==> src/rtl/bpsk_frame_pkg.sv <==
// Shared types and defaults for the BPSK receive deframer.
package bpsk_frame_pkg;

  localparam int SYNC_WIDTH = 16;
  localparam int BYTE_WIDTH = 8;

  localparam logic [SYNC_WIDTH-1:0] DEFAULT_SYNC_WORD       = 16'hD391;
  localparam int                    DEFAULT_SAMPLES_PER_BIT = 20;

  // Frame-level receive state: hunting for sync, then length, payload, checksum.
  typedef enum logic [1:0] {
    HUNT = 2'd0,
    LEN  = 2'd1,
    PAY  = 2'd2,
    CHK  = 2'd3
  } state_t;

endpackage

==> src/rtl/bpsk_bit_sync.sv <==
// Bit timing recovery: edge detect on the demodulated stream, a phase counter
// that re-aligns on every edge, and a mid-bit sample strobe.
module bpsk_bit_sync
  import bpsk_frame_pkg::*;
#(
  parameter int SAMPLES_PER_BIT = DEFAULT_SAMPLES_PER_BIT
) (
  input  logic clk,
  input  logic rst,
  input  logic en_i,
  input  logic bit_i,
  output logic strobe_o,
  output logic bit_o
);

  localparam int             PW     = $clog2(SAMPLES_PER_BIT);
  localparam logic [PW-1:0]  PH_MAX = PW'(SAMPLES_PER_BIT - 1);
  localparam logic [PW-1:0]  PH_MID = PW'(SAMPLES_PER_BIT / 2);
  localparam logic [PW-1:0]  PH_ONE = PW'(1);

  logic          bit_q;
  logic [PW-1:0] phase_q, phase_d;
  logic          edge_det;

  assign edge_det = (bit_i != bit_q);

  // An edge marks the start of a bit; otherwise free-run modulo one bit period.
  always_comb begin
    if (edge_det)              phase_d = PH_ONE;
    else if (phase_q == PH_MAX) phase_d = '0;
    else                        phase_d = phase_q + PH_ONE;
  end

  // Input register and phase counter.
  // NOTE: sequential state uses non-blocking assignments so every register
  // samples the pre-edge values; blocking here would create ordering races.
  always_ff @(posedge clk or posedge rst) begin
    if (rst) begin
      bit_q   <= 1'b0;
      phase_q <= '0;
    end else begin
      bit_q   <= bit_i;
      phase_q <= phase_d;
    end
  end

  // Strobe lands half a bit after the last edge; suppressed while disabled.
  assign strobe_o = en_i && (phase_q == PH_MID);
  assign bit_o    = bit_q;

endmodule

==> src/rtl/bpsk_deframer.sv <==
// BPSK receive deframer: bit sync, sync-word hunt, length / payload /
// checksum extraction. Optional build macro POLARITY_AUTO_EN adds detection
// of an inverted sync word and per-frame bit inversion (180 deg ambiguity).
module bpsk_deframer
  import bpsk_frame_pkg::*;
#(
  parameter int                    SAMPLES_PER_BIT = DEFAULT_SAMPLES_PER_BIT,
  parameter logic [SYNC_WIDTH-1:0] SYNC_WORD       = DEFAULT_SYNC_WORD
) (
  input  logic                  clk,
  input  logic                  rst,
  input  logic                  en,
  input  logic                  bit_in,
  output logic [BYTE_WIDTH-1:0] byte_out,
  output logic                  byte_valid,
  output logic                  sof,
  output logic                  eof,
  output logic                  chk_err,
  output logic                  locked,
  output logic                  polarity_inv
);

  logic strobe;
  logic bit_s;

  bpsk_bit_sync #(
    .SAMPLES_PER_BIT(SAMPLES_PER_BIT)
  ) u_bit_sync (
    .clk     (clk),
    .rst     (rst),
    .en_i    (en),
    .bit_i   (bit_in),
    .strobe_o(strobe),
    .bit_o   (bit_s)
  );

  state_t                  state_q, state_d;
  logic [SYNC_WIDTH-1:0]   sh_q, sh_d;
  logic [2:0]              bit_cnt_q, bit_cnt_d;
  logic [BYTE_WIDTH-1:0]   len_q, len_d;
  logic [BYTE_WIDTH-1:0]   cnt_q, cnt_d;
  logic [BYTE_WIDTH-1:0]   sum_q, sum_d;
  logic [BYTE_WIDTH-1:0]   byte_q, byte_d;
  logic                    valid_q, valid_d;
  logic                    sof_q, sof_d;
  logic                    eof_q, eof_d;
  logic                    chk_err_q, chk_err_d;
  logic                    pol_q, pol_d;

  logic                    in_bit;
  logic [SYNC_WIDTH-1:0]   rx_word;
  logic [BYTE_WIDTH-1:0]   rx_byte;

  // Hunt sees the raw bit; inside a frame the polarity correction applies.
  assign in_bit  = (state_q == HUNT) ? bit_s : (bit_s ^ pol_q);
  assign rx_word = {sh_q[SYNC_WIDTH-2:0], in_bit};
  assign rx_byte = rx_word[BYTE_WIDTH-1:0];

  // Next-state and output decode; the FSM only moves on a sample strobe.
  // NOTE: every variable gets a default at the top so no path leaves one
  // unassigned, which would otherwise infer a latch.
  always_comb begin
    state_d   = state_q;
    sh_d      = sh_q;
    bit_cnt_d = bit_cnt_q;
    len_d     = len_q;
    cnt_d     = cnt_q;
    sum_d     = sum_q;
    byte_d    = byte_q;
    pol_d     = pol_q;
    valid_d   = 1'b0;
    sof_d     = 1'b0;
    eof_d     = 1'b0;
    chk_err_d = 1'b0;

    if (!en) begin
      state_d   = HUNT;
      sh_d      = '0;
      bit_cnt_d = '0;
      pol_d     = 1'b0;
    end else if (strobe) begin
      sh_d = rx_word;
      case (state_q)
        HUNT: begin
          if (rx_word == SYNC_WORD) begin
            state_d   = LEN;
            sof_d     = 1'b1;
            pol_d     = 1'b0;
            bit_cnt_d = '0;
          end
`ifdef POLARITY_AUTO_EN
          else if (rx_word == ~SYNC_WORD) begin
            state_d   = LEN;
            sof_d     = 1'b1;
            pol_d     = 1'b1;
            bit_cnt_d = '0;
          end
`endif
        end
        LEN: begin
          bit_cnt_d = bit_cnt_q + 3'd1;
          if (bit_cnt_q == 3'd7) begin
            len_d   = rx_byte;
            sum_d   = rx_byte;
            cnt_d   = '0;
            state_d = (rx_byte == '0) ? CHK : PAY;
          end
        end
        PAY: begin
          bit_cnt_d = bit_cnt_q + 3'd1;
          if (bit_cnt_q == 3'd7) begin
            byte_d  = rx_byte;
            valid_d = 1'b1;
            sum_d   = sum_q + rx_byte;
            cnt_d   = cnt_q + 8'd1;
            if ((cnt_q + 8'd1) == len_q) state_d = CHK;
          end
        end
        CHK: begin
          bit_cnt_d = bit_cnt_q + 3'd1;
          if (bit_cnt_q == 3'd7) begin
            eof_d     = 1'b1;
            chk_err_d = (rx_byte != sum_q);
            sh_d      = '0;
            pol_d     = 1'b0;
            state_d   = HUNT;
          end
        end
        default: state_d = HUNT;
      endcase
    end
  end

  // Frame state and registered outputs.
  always_ff @(posedge clk or posedge rst) begin
    if (rst) begin
      state_q   <= HUNT;
      sh_q      <= '0;
      bit_cnt_q <= '0;
      len_q     <= '0;
      cnt_q     <= '0;
      sum_q     <= '0;
      byte_q    <= '0;
      valid_q   <= 1'b0;
      sof_q     <= 1'b0;
      eof_q     <= 1'b0;
      chk_err_q <= 1'b0;
      pol_q     <= 1'b0;
    end else begin
      state_q   <= state_d;
      sh_q      <= sh_d;
      bit_cnt_q <= bit_cnt_d;
      len_q     <= len_d;
      cnt_q     <= cnt_d;
      sum_q     <= sum_d;
      byte_q    <= byte_d;
      valid_q   <= valid_d;
      sof_q     <= sof_d;
      eof_q     <= eof_d;
      chk_err_q <= chk_err_d;
      pol_q     <= pol_d;
    end
  end

  assign byte_out   = byte_q;
  assign byte_valid = valid_q;
  assign sof        = sof_q;
  assign eof        = eof_q;
  assign chk_err    = chk_err_q;
  assign locked     = (state_q != HUNT);

`ifdef POLARITY_AUTO_EN
  assign polarity_inv = pol_q;
`else
  assign polarity_inv = 1'b0;
`endif

endmodule

==> config.mk <==
export PLATFORM = ihp-sg13g2
export DESIGN_NAME = bpsk_deframer
export DESIGN_NICKNAME = d
export VERILOG_FILES = /design/src/rtl/bpsk_frame_pkg.sv /design/src/rtl/bpsk_bit_sync.sv /design/src/rtl/bpsk_deframer.sv
export SDC_FILE = /design/constraint.sdc
export NUM_CORES = 1
export LEC_CHECK = 0
export ABC_AREA = 1
export ABC_CLOCK_PERIOD_IN_PS = 4600
export BUFFER_PORTS_ARGS = -buffer_cell sg13g2_buf_2
export CAP_MARGIN = 20
export CORE_MARGIN = 25
export CORE_UTILIZATION = 55
export DETAILED_ROUTE_END_ITERATION = 7
export PLACE_DENSITY = 0.77
export SETUP_SLACK_MARGIN = 0.1
export SYNTH_ARGS = -nofsm -noshare
export SYNTH_HDL_FRONTEND = slang
export SYNTH_HIERARCHICAL = 1
export SYNTH_SLANG_ARGS = --single-unit
==> constraint.sdc <==
create_clock -name clk -period 4.6 [get_ports clk]
set_clock_uncertainty 0.2 [all_clocks]
set_input_delay 0.46 -clock clk [delete_from_list [all_inputs] [get_ports clk]]
set_output_delay 0.46 -clock clk [all_outputs]
set_load 0.02 [all_outputs]
==> flow_summary.yaml, run 1 <==
setup_path:
  cp.arrival_ns: 1.80
  crit_fanout: 6
  cp_slowest_cell: "dfrbpq_1"
  required_ns: 4.60
  crit_buf_inv: 0
  crit_type: "flip-flop to flip-flop"
  crit_family: "simple AND/OR/NAND/NOR gates"
  cp_cell_sequence: "nand3_1 -> nor2_2 -> nand3_1 -> nor2b_2 -> xnor2_1 -> xnor2_1 -> nand4_1 -> nand2_1 -> nand2_2 -> o21ai_1"
  slowest_delay_ns: 0.24
  setup.worst_path.end_class: "flip-flop"
  worstSetupStartpointType: "flip-flop"
sta:
  relSlewSlack_pct: 88.7
  finalCriticalPeriod_ns: 1.80
  final_hold_viol_count: 0
  finalSetupTns_ns: 0
  report.final.slew_viol_count: 0
  fin_crit_sh_pct: 39.1
  rsz0062_at_grt: "no"
  timing.fmax_mhz: 555
  drv_fanout: 1
  tightest_slew_ns: 0.283
  setup_violations: 0
clock_tree:
  cts_hold_buf: 0
  cts_resized: 0
  cts.sinks: 62
  cts.path.max_buffers: 2
  clk_latency_ns: 0.33
  numCtsBuffers: 17
  cts_max_level: 4
  root_buffer: "buf_4"
  cts_tree: "done"
  cts_setup_buffers: 0
  path_clk_slew_ns: 0.03
finish:
  antenna_cells: 0
  nFillCells: 483
  regArea_um2: 3040
  stdcell_count: 401
  multi_input_area_um2: 2170
  layout-drive-gt1-share_pct: 12.2
  fin_nets: 405
  fin_util_pct: 63.2
  area_growth_pct: 11.6
grt:
  grt_pass1_wl_um: 14800
  grt_pass1_vias: 2487
  track_usage_pct: 5.91
  antenna_found_initial: 0
  grt-ovfl-total: 0
  grt_max_degree: 17
placement:
  dpl.cell_count: 382
  gp_congestion: 0.445
  hpwlAfterDp_um: 6720
  io_buffers: 16
synth:
  ys_types: 27
  avgSynthCellArea_um2: 15.7
  synth.yosys.seq_area_share_pct: 54.7
  yosysMostFrequentCell: "dfrbpq_1"
  syn_nets: 357
  ys_seq_elements: 62
  yosysTopAreaCell: "dfrbpq_1"
  syn_area_um2: 5560
  synthFlopType: "dfrbpq_1"
  synth_common_cells: "dfrbpq_1 (62), nand2_1 (58), o21ai_1 (52)"
  synth_top_cell_area_share_pct: 54.7
  yosys-top-cells-area: "dfrbpq_1 (55%), o21ai_1 (8.5%), nand2_1 (7.6%), inv_1 (4.4%), nand3_1 (4.1%)"
  synth_warnings: 4
  netlist_instances: 353
routing:
  vias: 2441
  drtPass1Iterations: 4
  wl_per_cell_um: 22.3
  drt-vias-per-instance: 6.09
  drc_errors: 0
  antenna_left: 0
  wirelength_um: 8940
  drt_iter0_markers: 108
pwr:
  p_per_area_nw_per_um2: 202
  power_leakage_nw: 260
  ir_drop_v: 0.00148
floorplan:
  start_util_pct: 56.6
  die_h_um: 151
  chipWidth_um: 151
  core_area_um2: 9810
  num_rows: 26
  well_tap_count: 0
  die_area_um2: 22700
  io_pins: 18
run_status:
  outcome: "complete, but fails checks"
  violations: "max-fanout violations"
worst_hold_path:
  hold_class: "input pin to flip-flop"
flow_run:
  cap_viol_max_count: 0
[layout make-up]
| type | instances | share of cell area, % |
|---|---|---|
| tie cells | 1 | 0.117 |
| clock inverters | 2 | 0.176 |
| inverters | 50 | 4.54 |
| repair buffers | 38 | 4.92 |
| clock buffers | 17 | 6.32 |
| multi-input cells | 231 | 34.9 |
| flip-flops and latches | 62 | 49.0 |
[power by group]
part / switching, mW / internal (mW)
clock: 0.151 / 0.263
sequential: 0.0113 / 0.741
combinational: 0.0582 / 0.0267
[cells by family (layout without fill, tap and decap cells)]
family | after synthesis | in the layout | share of synthesized area [%]
simple gates | 132 | 132 | 20.5
compound gates | 77 | 77 | 12.7
flops | 62 | 62 | 54.7
buf+inv | 59 | 107 | 6.24
xor+xnor | 22 | 22 | 5.75
other cells | 1 | 1 | 0.131
[metrics by stage]
step | hold slack, ns | cell area, um2 | setup slack, ns | power (mW)
3_3_place_gp | 0.0795 | 5800 | 2.58 | 0.841
4_1_cts | 0.0212 | 6200 | 2.78 | 1.25
3_5_place_dp | 0.0787 | 5800 | 2.53 | 0.843
6_report | 0.0293 | 6200 | 2.80 | 1.25
5_1_grt | 0.00691 | 6200 | 2.59 | 1.29
2_1_floorplan | 0.0644 | 5560 | 2.75 | 0.817
[registers in the layout, indices dropped and copies added (netlist names)]
| signal | flops |
|---|---|
| sh_q | 15 |
| byte_out | 8 |
| cnt_q | 8 |
| len_q | 8 |
| sum_q | 8 |
| u_bit_sync/phase_q | 5 |
| bit_cnt_q | 3 |
| state_q | 2 |
| byte_valid | 1 |
| chk_err | 1 |
| eof | 1 |
| sof | 1 |
| u_bit_sync/bit_o | 1 |
[worst paths after layout]
path,to,slack (ns),from,cells after the start
hold reg to reg,cnt_q[3],0.09,cnt_q[3],2
hold / removal,u_bit_sync/bit_o,0.03,bit_in,1
min in group asynchronous,state_q[1],0.25,rst,2
setup reg to reg,state_q[1],2.80,cnt_q[0],10
max in group asynchronous,sum_q[7],3.23,rst,5
setup / recovery,state_q[1],2.80,cnt_q[0],10
[layout by cell type, fill, tap and decap left out, drive strengths merged, types with 4 or more instances in the layout]
master / Yosys / final
nor2b: 4 / 4
nand2b: 4 / 4
inv: 50 / 52
buf: 9 / 55
dfrbpq: 62 / 62
nor3: 10 / 10
nand2: 63 / 63
nor4: 6 / 6
xnor2: 13 / 13
o21ai: 52 / 52
xor2: 9 / 9
nand3: 25 / 25
a21oi: 21 / 21
nor2: 13 / 13
[routing by layer]
layer   global-route usage [%]  part of all wire, %  wire length [um]
Metal4                       0                  1.6               139
Metal2                    15.2                   55              4940
Metal3                    9.19                   43              3860
Metal5                       0                    0                 0
(Power assumes the default switching activity.)
==> run 2, diff against run 1 <==
ABC_CLOCK_PERIOD_IN_PS = 1500   (was 4600)
CORE_UTILIZATION = 54   (was 55)
PLACE_DENSITY = 0.79   (was 0.77)
clock period = 1.5 ns   (was 4.6 ns; I/O delays follow)
==> flow_summary.yaml, run 2 (same netlist as run 1, synthesis figures left out) <==
finish:
  nFillCells: 417
  stdcell_count: 477
  antenna_cells: 0
  layout-drive-gt1-share_pct: 26.0
  fin_area_um2: 7320
  largest_reg_flops: 15
  final_common_cell: "buf_1"
  area_growth_pct: 31.6
  fin_nets: 470
  regMostFlops: "sh_q"
  final_cell_mix: "buf_1 (71), o21ai_1 (52), dfrbpq_1 (52), inv_1 (41), nand2_1 (38)"
run_status:
  outcome: "complete, but fails checks"
  violations: "max-fanout violations, negative setup slack"
pwr:
  fin_total_pwr_mw: 3.99
  power_leakage_nw: 217
  p_per_area_nw_per_um2: 546
  ir_drop_v: 0.00887
worst_hold_path:
  min_to: "byte_out[1]"
  min_from: "byte_out[1]"
  hold_class: "flip-flop to flip-flop"
  hold_path_depth: 2
sta:
  finalCriticalPeriod_ns: 1.55
  relSlewSlack_pct: 90.9
  final_hold_viol_count: 0
  timing.fmax_mhz: 644
  setup_slack_ns: -0.0539
  fin_crit_sh_pct: 104
  drv_fanout: 1
  tightest_slew_ns: 0.229
  setup_violations: 2
  report.final.slew_viol_count: 0
  rsz0062_at_grt: "yes"
grt:
  grt_max_degree: 17
  track_usage_pct: 6.15
  grt_pass1_vias: 2676
  grt-ovfl-total: 0
  antenna_found_initial: 0
  grt_pass1_wl_um: 16500
placement:
  pre_cts_slack_ns: -0.0749
  place_area_um2: 6040
  io_buffers: 16
  dpl.cell_count: 411
  gp_congestion: 0.462
  hpwlAfterDp_um: 7300
floorplan:
  num_rows: 26
  well_tap_count: 0
  start_util_pct: 56.1
  die_h_um: 151
  core_area_um2: 9910
  io_pins: 18
  die_area_um2: 22900
  chipWidth_um: 151
flow_run:
  cap_viol_max_count: 0
setup_path:
  crit_path_start: "cnt_q[0]"
  r2r_end: "state_q[1]"
  worstSetupStartpointType: "flip-flop"
  rrSetupSlack_ns: -0.05
  cp_cell_sequence: "nand3_1 -> nor2_2 -> nand3_1 -> nor2b_2 -> xnor2_1 -> xnor2_1 -> nand4_1 -> nand2_1 -> nand2_2 -> o21ai_1"
  r2r-start: "cnt_q[0]"
  ff2ff_path_depth: 10
  cp_slowest_cell: "dfrbpq_2"
  required_ns: 1.50
  cp.arrival_ns: 1.55
  crit_type: "flip-flop to flip-flop"
  setup.worst_path.end_class: "flip-flop"
  crit_fanout: 4
  slowest_delay_ns: 0.18
routing:
  antenna_left: 0
  vias: 2825
  drtPass1Iterations: 4
  drt_iter0_markers: 264
  drt-vias-per-instance: 5.92
  wirelength_um: 10700
  drc_errors: 0
  wl_per_cell_um: 22.5
clock_tree:
  numCtsBuffers: 17
  cts_max_level: 4
  root_buffer: "buf_4"
  cts_tree: "done"
  cts.sinks: 62
  path_clk_slew_ns: 0.03
  cts.path.max_buffers: 2
  clk_latency_ns: 0.33
## run 2: what timing repair did
action                                 in CTS  in global routing
resized for setup                          19                 64
hold buffers                                3                  0
setup endpoints to repair                  30                 53
setup buffers                              12                 21
endpoints found under the hold margin      19                  0
pin swaps                                   9                 20
## run 2: stage by stage
step / utilization (%) / TNS [ns] / hold WS, ns
finish: 73.8 / -0.0796 / 0.0876
global route: 73.8 / -0.923 / 0.0808
CTS: 68.1 / -0.0118 / 0.0826
detailed placement: 61.0 / -0.118 / 0.0544
global placement: 61.0 / 0 / 0.0550
floorplan: - / 0 / -0.0179
## run 2: cell type report
cell class / instances / area [um2] / area share, %
inverter: 50 / 303 / 4.14
timing repair buffer: 103 / 1130 / 15.5
clock buffer: 28 / 472 / 6.45
sequential: 62 / 3060 / 41.8
clock inverter: 2 / 10.9 / 0.149
multi-input combinational: 231 / 2340 / 31.9
tie: 1 / 7.26 / 0.0992
## run 2: worst max-delay path by stage
stage,to,slack [ns],cells past startpoint
2_1_floorplan,state_q[0],0.002,10
3_3_place_gp,state_q[1],0.01,9
3_5_place_dp,state_q[1],-0.07,10
4_1_cts,state_q[1],-0.01,10
5_1_grt,state_q[1],-0.20,10
6_report,state_q[1],-0.05,10
## run 2: worst max-delay path: cells and delay by family, from the launching register on
kind,cells,cell delay [ns]
AO/OA/AOI/OAI,1,0.10
XOR/XNOR,2,0.26
flip-flops,1,0.18
AND/OR/NAND/NOR,7,0.68
## run 2: layer usage
metal	vias to the layer above	track usage [%]	wire, um
Metal1	1458	-	-
Metal2	1250	16.8	5950
Metal3	117	8.62	4050
Metal4	0	0.194	727
Metal5	-	0	0
## run 2: where the power goes
part           switching, mW  internal, mW
combinational          0.202         0.101
clock                  0.491         0.888
sequential            0.0346          2.28
total                  0.727          3.27
